==> src/rtl/dram_cmd_timer.sv <==
// Command timing stage between the controller FSM and the DRAM command bus.
// Holds each request until per-bank tRCD/tRAS/tRP and global tRFC are met.
module dram_cmd_timer #(
  parameter int NUMBER_OF_BANKS = 8,
  parameter int NUMBER_OF_ROWS  = 128,
  parameter int NUMBER_OF_COLS  = 8,
  parameter int T_RCD           = 6,
  parameter int T_RAS           = 16,
  parameter int T_RP            = 6,
  parameter int T_RFC           = 32
) (
  input  logic                               clk,
  input  logic                               rst,
  input  logic                               cmd_req,
  input  logic [1:0]                         cmd,
  input  logic                               we,
  input  logic [$clog2(NUMBER_OF_BANKS)-1:0] bank_id,
  input  logic [$clog2(NUMBER_OF_ROWS)-1:0]  row_id,
  input  logic [$clog2(NUMBER_OF_COLS)-1:0]  col_id,
  output logic                               cmd_ack,
  output logic                               cmd_err,
  output logic                               dram_cmd_valid,
  output logic [1:0]                         dram_cmd,
  output logic                               dram_we,
  output logic [$clog2(NUMBER_OF_BANKS)-1:0] dram_bank,
  output logic [$clog2(NUMBER_OF_ROWS)-1:0]  dram_row,
  output logic [$clog2(NUMBER_OF_COLS)-1:0]  dram_col,
  output logic [NUMBER_OF_BANKS-1:0]         bank_open
);

  localparam int BANK_W  = $clog2(NUMBER_OF_BANKS);
  localparam int ROW_W   = $clog2(NUMBER_OF_ROWS);
  localparam int COL_W   = $clog2(NUMBER_OF_COLS);
  localparam int CNT_MAX = (T_RAS > T_RFC) ? T_RAS : T_RFC;
  localparam int CNT_W   = $clog2(CNT_MAX) + 1;
  localparam logic [CNT_W-1:0] CNT_SAT = CNT_W'(CNT_MAX);

  localparam logic [1:0] CMD_REF = 2'b00;
  localparam logic [1:0] CMD_ACT = 2'b01;
  localparam logic [1:0] CMD_COL = 2'b10;
  localparam logic [1:0] CMD_PRE = 2'b11;

  typedef enum logic [1:0] {S_IDLE, S_WAIT, S_ISSUE, S_ACK} state_t;
  state_t state;

  logic [1:0]       cmd_p0;
  logic             we_p0;
  logic [BANK_W-1:0] bank_p0;
  logic [ROW_W-1:0] row_p0;
  logic [COL_W-1:0] col_p0;

  logic [CNT_W-1:0] cnt_act [NUMBER_OF_BANKS];
  logic [CNT_W-1:0] cnt_pre [NUMBER_OF_BANKS];
  logic [CNT_W-1:0] cnt_ref;
  logic [ROW_W-1:0] open_row [NUMBER_OF_BANKS];

  logic all_pre_ok, legal, noop, ready, issue;

  // Decision is made the cycle before the strobe, hence the +1 look-ahead.
  function automatic logic met(input logic [CNT_W-1:0] cnt, input int t);
    return (int'(cnt) + 1) >= t;
  endfunction

  function automatic logic [CNT_W-1:0] sat_inc(input logic [CNT_W-1:0] c);
    return (c >= CNT_SAT) ? CNT_SAT : c + 1'b1;
  endfunction

  always_comb begin
    all_pre_ok = 1'b1;
    for (int b = 0; b < NUMBER_OF_BANKS; b++)
      if (!met(cnt_pre[b], T_RP)) all_pre_ok = 1'b0;
    legal = 1'b1;
    noop  = 1'b0;
    ready = 1'b0;
    case (cmd_p0)
      CMD_REF: begin legal = ~|bank_open;        ready = all_pre_ok;                  end
      CMD_ACT: begin legal = !bank_open[bank_p0]; ready = met(cnt_pre[bank_p0], T_RP);  end
      CMD_COL: begin legal = bank_open[bank_p0];  ready = met(cnt_act[bank_p0], T_RCD); end
      default: begin noop  = !bank_open[bank_p0]; ready = met(cnt_act[bank_p0], T_RAS); end
    endcase
    ready = ready && met(cnt_ref, T_RFC);
    issue = (state == S_WAIT) && legal && !noop && ready;
  end

  // Request fields are captured once, on acceptance
  always_ff @(posedge clk) begin
    if (state == S_IDLE && cmd_req) begin
      cmd_p0  <= cmd;
      we_p0   <= we;
      bank_p0 <= bank_id;
      row_p0  <= row_id;
      col_p0  <= col_id;
    end
    if (issue && cmd_p0 == CMD_ACT) open_row[bank_p0] <= row_p0;
  end

  always_ff @(posedge clk) begin
    if (rst) begin
      state          <= S_IDLE;
      cmd_ack        <= 1'b0;
      cmd_err        <= 1'b0;
      dram_cmd_valid <= 1'b0;
      dram_cmd       <= '0;
      dram_we        <= 1'b0;
      dram_bank      <= '0;
      dram_row       <= '0;
      dram_col       <= '0;
      bank_open      <= '0;
      cnt_ref        <= CNT_SAT;
      for (int b = 0; b < NUMBER_OF_BANKS; b++) begin
        cnt_act[b] <= CNT_SAT;
        cnt_pre[b] <= CNT_SAT;
      end
    end else begin
      dram_cmd_valid <= 1'b0;
      cmd_err        <= 1'b0;
      cnt_ref        <= sat_inc(cnt_ref);
      for (int b = 0; b < NUMBER_OF_BANKS; b++) begin
        cnt_act[b] <= sat_inc(cnt_act[b]);
        cnt_pre[b] <= sat_inc(cnt_pre[b]);
      end
      case (state)
        S_IDLE: if (cmd_req) state <= S_WAIT;
        S_WAIT: begin
          if (!legal) begin
            cmd_err <= 1'b1;
            cmd_ack <= 1'b1;
            state   <= S_ACK;
          end else if (noop) begin
            cmd_ack <= 1'b1;
            state   <= S_ACK;
          end else if (ready) begin
            dram_cmd_valid <= 1'b1;
            dram_cmd       <= cmd_p0;
            dram_we        <= we_p0;
            dram_bank      <= bank_p0;
            dram_col       <= col_p0;
            dram_row       <= (cmd_p0 == CMD_ACT) ? row_p0 :
                              (cmd_p0 == CMD_REF) ? '0 : open_row[bank_p0];
            state          <= S_ISSUE;
            case (cmd_p0)
              CMD_ACT: begin bank_open[bank_p0] <= 1'b1; cnt_act[bank_p0] <= '0; end
              CMD_PRE: begin bank_open[bank_p0] <= 1'b0; cnt_pre[bank_p0] <= '0; end
              CMD_REF: begin bank_open <= '0; cnt_ref <= '0; end
              default: ;
            endcase
          end
        end
        S_ISSUE: begin
          cmd_ack <= 1'b1;
          state   <= S_ACK;
        end
        default: if (!cmd_req) begin
          cmd_ack <= 1'b0;
          state   <= S_IDLE;
        end
      endcase
    end
  end

endmodule

==> config.mk <==
export PLATFORM = asap7
export DESIGN_NAME = dram_cmd_timer
export DESIGN_NICKNAME = d
export VERILOG_FILES = /design/src/rtl/dram_cmd_timer.sv
export SDC_FILE = /design/constraint.sdc
export NUM_CORES = 1
export LEC_CHECK = 0
export ABC_CLOCK_PERIOD_IN_PS = 1010
export BUFFER_PORTS_ARGS = -buffer_cell BUFx3_ASAP7_75t_R
export CAP_MARGIN = 5
export CORE_AREA = 1 1 13.2 19.4
export CORNER = TC
export CTS_BUF_LIST = BUFx2_ASAP7_75t_R
export CTS_CLUSTER_DIAMETER = 25
export DETAILED_ROUTE_END_ITERATION = 10
export DIE_AREA = 0 0 14.2 20.4
export PLACE_DENSITY_LB_ADDON = 0.25
export SETUP_SLACK_MARGIN = 5.0
export SYNTH_ARGS = -nofsm -noshare
export SYNTH_HDL_FRONTEND = slang
export SYNTH_SLANG_ARGS = --single-unit
==> constraint.sdc <==
# times in ps, capacitances in fF
create_clock -name clk -period 1010 [get_ports clk]
set_input_delay 50.5 -clock clk [delete_from_list [all_inputs] [get_ports clk]]
set_output_delay 50.5 -clock clk [all_outputs]
set_load 1 [all_outputs]
==> metrics.yaml, run 1 <==
synth_most_common_cell: "DFFHQNx1"
drc: 0
stdcell_area_um2: 151
place_hpwl_um: 1860
p_sw_mw: 0.307
synth_seq_cells: 206
yosysTopAreaCellShare_pct: 42.6
antenna_left: 0
wl_m3_um: 1450
m2Wirelength_um: 924
clock_latency_ps: 92
cts.sinks: 206
powerDensity_nw_per_um2: 5490
rows: 67
maxCapViolCount: 0
firstDrtPassIters: 4
ir_drop_v: 0.00151
p_seq_share_pct: 49.8
place_area_um2: 144
layout.cells.non_filler: 1273
rrSetupSlack_ps: 359
synth_cells: 1057
dr_wl_m4_um: 206
grt-ovfl-total: 0
finalClockSkew_ps: 9.10
die_y_um: 20.4
cts_buffers: 35
min_from: "row_id[2]"
slowest_delay_ps: 123
status: "finished, final reports clean"
drt_iter0_drc: 301
timing.setup.tns_ps: 0
fillCellCount: 1144
start_util_pct: 64.1
htreeDepth: 2
cp_max_fo: 66
cts_tree: "done"
gp_congestion: 0.576
fin_crit_ps: 651
endpoint: "open_row[4][2]$_DFFE_PP_"
dr.max_layer_used: "M5"
endpoint_kind: "flop"
path_class: "reg -> reg"
worst_pin_slew_ps: 204
cp.depth: 10
viasPerCell: 7.57
finalSetupViolations: 0
nets: 1134
rsz0062_at_grt: "false"
yosysSeqAreaShare_pct: 42.6
p_sw_share_pct: 37.1
finish.utilization_pct: 68.7
grt_pass1_vias: 9118
multi_input_area_um2: 72.1
core_um2: 220
areaGrowthSynthToFinish_pct: 7.05
max_slew_margin_pct: 36.4
max_freq_mhz: 1540
clk_pin_slew_ps: 27
reg2reg_to: "open_row[4][2]$_DFFE_PP_"
hp-class: "in -> reg"
synthTopCellsByCount: "206 x DFFHQNx1, 85 x AND3x1, 81 x INVx1"
syn_area_per_cell_um2: 0.133
period_share_pct: 64.4
die_width_um: 14.2
cellLeakagePower_nw: 136
dp_worst_setup_slack_ps: 369
arrival_ps: 724
synth_top_area_cell: "DFFHQNx1"
pwr-share-comb_pct: 33.2
grt_usage_pct: 11.5
crit_buf_inv: 2
wl_per_cell_um: 2.11
drv_slew: 0
crit_path_cell_trace: "BUFx3 -> OR5x1 -> OA21x2 -> OA211x2 -> AO32x1 -> OA21x2 -> AOI221x1 -> BUFx3 -> NAND2x1 -> AOI21x1"
grt_pass1_wl_um: 4320
vias: 9638
numPortBuffers: 45
cp-start-kind: "flop"
synthFlopType: "DFFHQNx1"
clock_path_buffers: 3
place_inst: 1177
cpLargestDelayFamily: "compound AO/OA/AOI/OAI gates"
dieArea_um2: 290
synthTopCellsByArea: "DFFHQNx1 43%, AOI21x1 5.4%, AND3x1 5.3%, NAND2x1 4.8%, AND4x1 4.7%"
synth_area_um2: 141
internal_power_mw: 0.521
fin_ws_ps: 359
post-cts-setup-buffer-count: 0
r2r_cells: 10
drive_gt1_share_pct: 29.9
antenna_cells: 0
layout.area.seq_um2: 60.1
synth_fp_nets: 1076
clockPowerShare_pct: 17.0
async_flop_share_pct: 0
required_ps: 1084
io_pins: 46
wl_um: 2690
grt_max_degree: 67
ys_types: 29
hold_viol_final: 0
ys_warn_count: 1
slowest_stage: "DFFHQNx2"
cts_root_buf: "BUFx2"
## sequential cells by signal, indices dropped and copies added, names as in the netlist, named ones only
register,cells
cnt_act,48
cnt_pre,48
state,2
bank_p0,3
open_row,56
we_p0,1
row_p0,7
dram_cmd_valid,1
dram_we,1
cnt_ref,6
cmd_err,1
bank_open,8
cmd_p0,2
cmd_ack,1
dram_cmd,2
col_p0,3
dram_bank,3
dram_col,3
dram_row,7
## worst min-delay path by stage
stage                     slack (ps)  cells after the start                       end
final                             10                      4       row_p0[2]$_DFFE_PP_
after global routing             0.9                      4       row_p0[2]$_DFFE_PP_
after CTS                          1                      3     cnt_ref[5]$_SDFF_PP1_
after detailed placement          53                      1  open_row[2][2]$_DFFE_PP_
after global placement            53                      1  open_row[7][2]$_DFFE_PP_
after floorplan                   52                      1  open_row[2][0]$_DFFE_PP_
## power groups by stage
stage	registers, mW	clock network, mW	logic [mW]
2_1_floorplan	0.381	0	0.278
3_3_place_gp	0.423	0	0.267
5_1_grt	0.416	0.150	0.287
3_5_place_dp	0.423	0	0.269
4_1_cts	0.412	0.142	0.272
6_report	0.413	0.141	0.275
## layout make-up
| cell class | count | share of cell area (%) |
|---|---|---|
| tap | 134 | 2.59 |
| clock inverter | 3 | 0.116 |
| timing repair buffer | 84 | 4.53 |
| inverter | 82 | 2.39 |
| sequential | 206 | 39.8 |
| clock buffer | 58 | 2.80 |
| multi-input combinational | 706 | 47.8 |
## timing repair
action,4_1_cts,5_1_grt
hold buffers,34,1
gates resized for setup,0,0
endpoints found under the hold margin,23,1
## metrics by stage
stage | total power, mW | hold slack [ps]
after floorplan | 0.658 | 51.6
after global placement | 0.690 | 52.8
after detailed placement | 0.692 | 53.2
after CTS | 0.825 | 1.27
after global routing | 0.853 | 0.895
final | 0.828 | 9.74
## cell usage in the layout, fill, tap and decap left out, drive strengths merged
| master | Yosys | layout |
|---|---|---|
| OA21 | 28 | 28 |
| XOR2 | 37 | 37 |
| OR4 | 9 | 9 |
| AO221 | 2 | 2 |
| AOI221 | 1 | 1 |
| OA211 | 56 | 56 |
| AND5 | 1 | 1 |
| DFFHQN | 206 | 206 |
| BUF | 63 | 142 |
| NOR2 | 38 | 38 |
| AO21 | 46 | 46 |
| AND3 | 85 | 85 |
| AO22 | 2 | 2 |
| AND4 | 65 | 65 |
| NAND2 | 78 | 78 |
| AND2 | 39 | 39 |
| INV | 82 | 85 |
| AO32 | 13 | 13 |
| OR2 | 25 | 25 |
| OR5 | 4 | 4 |
| OR3 | 66 | 66 |
| AOI21 | 65 | 65 |
| OAI21 | 37 | 37 |
| XNOR2 | 6 | 6 |
| NAND3 | 3 | 3 |
## cells by family after synthesis
group | after synthesis | synth area share (%)
compound gates | 250 | 19.6
xor+xnor | 43 | 4.89
flops | 206 | 42.6
buf+inv | 145 | 6.27
simple gates | 413 | 26.7
## worst register-to-register path, stage by stage, from the launching register on
cell and delay [ps]:
DFFHQNx2 123, BUFx3 73, OR5x1 69, OA21x2 19, OA211x2 36, AO32x1 33, OA21x2 28, AOI221x1 62
BUFx3 98, NAND2x1 69, AOI21x1 23
## per-layer routing
layer	vias to the layer above	global-route usage (%)
M5	0	3.26
M1	3821	-
M6	0	0
M4	98	2.62
M3	457	26.1
M7	-	0
M2	5262	23.6
(Power assumes the default switching activity.)
==> run 2: changes to the inputs <==
- ABC_CLOCK_PERIOD_IN_PS: 1010 -> 660
- CORE_AREA: 1 1 13.2 19.4 -> 1 1 13.4 19.7
- DIE_AREA: 0 0 14.2 20.4 -> 0 0 14.4 20.7
- clock period: 1010 -> 660 ps (I/O delays scaled with it)
==> run 2 against run 1 <==
- power rose by 54%
- global-route usage is 0.53 points lower
- clock power grew 44%
- combinational power grew 65%
- critical path depth shrank 2
- non-clock buffer count is 22 higher
- via count grew 1.2%
- clock skew is 1.8 ps higher
==> metrics.yaml, run 2 (synthesis gave the netlist of run 1 again) <==
grt_max_degree: 57  # -15%
start_util_pct: 62.1  # -2.0 points
die_y_um: 20.7  # +1.5%
drv_slew: 0  # unchanged
worst_pin_slew_ps: 274  # +70.1 ps
nets: 1156  # +1.9%
fillCellCount: 1157  # +1.1%
max_slew_margin_pct: 14.5  # -22 points
cts.sinks: 206  # unchanged
numPortBuffers: 45  # unchanged
multi_input_area_um2: 72.1  # unchanged
maxCapViolCount: 0  # unchanged
place_hpwl_um: 1890  # +1.2%
largest-register: "open_row"
rsz0062_at_grt: "false"
grt_pass1_vias: 9144  # +0.29%
drt_iter0_drc: 216  # -28%
drive_gt1_share_pct: 30.8  # +0.85 points
timing.setup.tns_ps: 0  # unchanged
cts_buffers: 35  # unchanged
grt_usage_pct: 11.0  # -0.53 points
vias: 9754  # +1.2%
io_pins: 46  # unchanged
period_share_pct: 82.5  # +18 points
clk_pin_slew_ps: 27  # about the same
antenna_left: 0  # unchanged
required_ps: 730  # -353 ps
holdWs_ps: 11.5  # +1.73 ps
status: "finished, final reports clean"
cts_root_buf: "BUFx2"
fin_crit_ps: 545  # -106 ps
hold_viol_final: 0  # unchanged
layout.area.seq_um2: 60.1  # unchanged
areaGrowthSynthToFinish_pct: 7.85
powerDensity_nw_per_um2: 8390  # +53%
cellLeakagePower_nw: 138  # +0.87%
firstDrtPassIters: 4  # unchanged
grt-ovfl-total: 0  # unchanged
finalSetupViolations: 0  # unchanged
arrival_ps: 615  # -109 ps
htreeDepth: 2  # unchanged
core_um2: 227  # +3.3%
dieArea_um2: 298  # +2.9%
rows: 68  # +1.5%
grt_pass1_wl_um: 4340  # +0.46%
cp-start-kind: "flop"
viasPerCell: 7.57  # about the same
m2Wirelength_um: 926  # +0.22%
final_cell_mix: "205 x DFFHQNx1, 104 x BUFx2, 85 x AND3x1"
max_freq_mhz: 1840  # +19%
dr_wl_m4_um: 207  # +0.49%
path_class: "reg -> reg"
wl_um: 2740  # +2.0%
finalClockSkew_ps: 10.9  # +1.83 ps
clock_latency_ps: 92  # about the same
cts_tree: "done"
mostFrequentLayoutCell: "DFFHQNx1"
clock_path_buffers: 3  # unchanged
wl_per_cell_um: 2.13  # +0.74%
die_width_um: 14.4  # +1.4%
hp-class: "in -> reg"
antenna_cells: 0  # unchanged
endpoint_kind: "flop"
cp_max_fo: 51  # -23%
drc: 0  # unchanged
ir_drop_v: 0.00250  # +66%
gp_congestion: 0.591  # +2.6%
wl_m3_um: 1520  # +4.8%
reg.largest.list: "open_row: 56 flops, cnt_act: 48 flops, cnt_pre: 48 flops"
largest_reg_flops: 56  # unchanged
## run 2: worst max-delay path: stages, from the launching register on
cell and delay (ps):
DFFHQNx2 108, INVx2 58, AND5x1 50, AO21x1 17, OA211x2 25, OA211x2 30, AO221x2 107, NOR2x1 85
AOI21x1 25
## run 2: final timing paths
check	from	endpoint	slack (ps)	cells after the start
max	flop	open_row[1][5]$_DFFE_PP_	115	8
min	cmd[0]	cmd_p0[0]$_DFFE_PP_	11	5
max reg2reg	flop	open_row[1][5]$_DFFE_PP_	115	8
min reg2reg	open_row[2][5]$_DFFE_PP_	open_row[2][5]$_DFFE_PP_	53	1
## run 2: where the power goes
group	leakage, nW	switching, mW	internal (mW)
sequential	45.1	0.102	0.516
clock	3.56	0.127	0.0757
combinational	89.0	0.247	0.209
## run 2: stage by stage
step | power [mW] | util (%) | worst slack, ps | area [um2] | cells
after floorplan | 1.01 | - | 261 | 141 | 1057
after global placement | 1.06 | 63.6 | 140 | 144 | 1182
after detailed placement | 1.06 | 63.6 | 134 | 144 | 1182
after CTS | 1.27 | 66.9 | 124 | 152 | 1288
after global routing | 1.31 | 67.0 | 99.6 | 152 | 1289
final | 1.28 | 67.0 | 115 | 152 | 1289
## run 2: per-layer routing
metal	global-route usage [%]	part of all wire [%]
M2	22.1	34
M3	25.7	55
M4	2.04	7.5
M5	2.96	3.2
M6	0	0
M7	0	0
## run 2: cell type report
type                            instances  share of cell area [%]
Inverter                               82                    2.37
Multi-Input combinational cell        706                    47.4
Timing Repair Buffer                  106                    5.58
Sequential cell                       206                    39.5
Tap cell                              136                    2.61
Clock buffer                           50                    2.40
Clock inverter                          3                   0.115
## run 2: what timing repair did
| action | in CTS | in global routing |
|---|---|---|
| endpoints found under the setup margin | 0 | 0 |
| gates resized for setup | 0 | 0 |
| setup buffers | 0 | 0 |
| hold buffers | 53 | 1 |
| hold endpoints to repair | 31 | 1 |
==> run 3: changes to the inputs <==
- ABC_CLOCK_PERIOD_IN_PS: 660 -> 550
- clock period: 660 -> 550 ps (I/O delays scaled with it)
==> run 3 against run 2 <==
- non-clock buffer count increased by 21
- clock skew down 1.7 ps
- worst hold slack worse by 2.0 ps
- sequential power increased by 20%
- wire length increased by 3.2%
- sequential share of layout area shrank 0.56 points
- largest power group unchanged
- final area up 1.4%
- count of clock-buffer cells in the layout is 3 higher
- global-route usage grew 0.11 points
- critical endpoint is now open_row[1][4]$_DFFE_PP_
- critical path depth is 1 higher
- first-iteration DRC count is 12% higher
==> metrics.yaml, run 3 (synthesis gave the netlist of run 1 again) <==
p_seq_share_pct: 47.4  # -1.0 points
crit_top_cell: "OA211x2"
cts_root_buf: "BUFx2"
slowest_stage: "DFFHQNx2"
core_um2: 227  # unchanged
required_ps: 622  # -108 ps
cts_buffers: 36  # +2.9%
viasPerCell: 7.50  # -0.90%
antenna_left: 0  # unchanged
place_inst: 1189  # +0.59%
antenna_cells: 0  # unchanged
wl_per_cell_um: 2.15  # +0.98%
dr_wl_m4_um: 220  # +6.3%
numPortBuffers: 45  # unchanged
arrival_ps: 582  # -33 ps
cp_max_fo: 30  # -41%
place_area_um2: 145  # +0.47%
grt_pass1_vias: 9052  # -1.0%
clockPowerShare_pct: 16.6  # +0.7 points
largest_reg_flops: 56  # unchanged
fin_ws_ps: 40.4  # -74.9 ps
finish.utilization_pct: 67.9  # +0.96 points
worst_pin_slew_ps: 200  # -73.8 ps
clock_path_buffers: 3  # unchanged
final_cell_mix: "205 x DFFHQNx1, 121 x BUFx2, 85 x AND3x1"
cts.sinks: 206  # unchanged
dp_worst_setup_slack_ps: 57.8  # -76.1 ps
timing.setup.tns_ps: 0  # unchanged
drc: 0  # unchanged
cellLeakagePower_nw: 140  # +1.8%
grt_pass1_wl_um: 4370  # +0.62%
slowest_delay_ps: 97  # -12 ps
powerDensity_nw_per_um2: 10100  # +20%
hp-class: "in -> reg"
die_width_um: 14.4  # unchanged
nets: 1178  # +1.9%
crit_path_cell_trace: "INVx2 -> AND5x1 -> AO21x1 -> OA211x2 -> OA211x2 -> AO221x2 -> BUFx3 -> NOR2x1 -> AOI21x1"
rows: 68  # unchanged
holdWs_ps: 9.42  # -2.05 ps
mostFrequentLayoutCell: "DFFHQNx1"
hold_viol_final: 0  # unchanged
dr.max_layer_used: "M5"
ir_drop_v: 0.00328  # +31%
grt_max_degree: 66  # +16%
cpLargestDelayFamily: "compound AO/OA/AOI/OAI gates"
fin_crit_ps: 510  # -35.1 ps
io_pins: 46  # unchanged
wl_um: 2830  # +3.2%
die_y_um: 20.7  # unchanged
htreeDepth: 2  # unchanged
dieArea_um2: 298  # unchanged
m2Wirelength_um: 926  # unchanged
crit_buf_inv: 2  # +1
p_sw_share_pct: 37.3  # +0.091 points
start_util_pct: 62.1  # unchanged
grt_usage_pct: 11.1  # +0.11 points
status: "finished, final reports clean"
largest-register: "open_row"
drt_iter0_drc: 241  # +12%
areaGrowthSynthToFinish_pct: 9.40
rsz0062_at_grt: "false"
p_sw_mw: 0.582  # +22%
drv_slew: 0  # unchanged
vias: 9876  # +1.3%
layout.cells.non_filler: 1317  # +2.2%
stdcell_area_um2: 154  # +1.4%
cp-start-kind: "flop"
clock_latency_ps: 91  # about the same
drive_gt1_share_pct: 32.4  # +1.6 points
grt-ovfl-total: 0  # unchanged
wl_m3_um: 1600  # +4.9%
endpoint_kind: "flop"
gp_congestion: 0.587  # -0.58%
max_slew_margin_pct: 37.5  # +23 points
firstDrtPassIters: 4  # unchanged
place_hpwl_um: 1940  # +2.6%
finalClockSkew_ps: 9.19  # -1.74 ps
path_class: "reg -> reg"
post-cts-setup-buffer-count: 0  # unchanged
reg.largest.list: "open_row: 56 flops, cnt_act: 48 flops, cnt_pre: 48 flops"
maxCapViolCount: 0  # unchanged
cts_resized: 0  # unchanged
max_freq_mhz: 1960  # +6.9%
internal_power_mw: 0.976  # +22%
finalSetupViolations: 0  # unchanged
p_total_mw: 1.56  # +22%
pwr-share-comb_pct: 36.0  # +0.3 points
clk_pin_slew_ps: 28  # about the same
min_from: "bank_id[0]"
period_share_pct: 92.7  # +10 points
cts_tree: "done"
run 3: worst reg2reg max path, delay by kind of cell (launching register included):
family / cells / stage delay (ps)
buffers and inverters: 2 / 120
and+or+nand+nor: 2 / 105
DFF: 1 / 97
AOI/OAI and AO/OA: 5 / 170
run 3: path summary, 6_finish.rpt:
kind         slack [ps]  cells after the start                        to
min reg2reg          53                      1  open_row[6][6]$_DFFE_PP_
max                  40                      9  open_row[1][4]$_DFFE_PP_
min                   9                      5      bank_p0[0]$_DFFE_PP_
max reg2reg          40                      9  open_row[1][4]$_DFFE_PP_
run 3: area by class of cell:
class | instances | area [um2]
repair buffers | 127 | 10.2
well taps | 136 | 3.97
clock buffers | 53 | 3.86
multi-input cells | 706 | 72.1
inverters | 82 | 3.60
fillers | 1160 | 72.8
clock inverters | 7 | 0.452
flip-flops and latches | 206 | 60.1
run 3: layer usage:
layer  GRT usage (%)  vias up
M4              2.29       82
M7                 0        -
M1                 -     3907
M5              2.66        0
M6                 0        0
M3              26.4      475
M2              21.9     5412
run 3: power by group through the flow:
stage | logic (mW) | clock network [mW] | registers, mW
CTS | 0.550 | 0.259 | 0.738
floorplan | 0.510 | 0 | 0.699
global placement | 0.521 | 0 | 0.758
detailed placement | 0.526 | 0 | 0.759
finish | 0.561 | 0.258 | 0.739
global route | 0.582 | 0.275 | 0.745
run 3: repair_timing:
action | 4_1_cts | 5_1_grt
hold buffers | 53 | 15
setup endpoints to repair | 0 | 0
hold endpoints to repair | 31 | 15
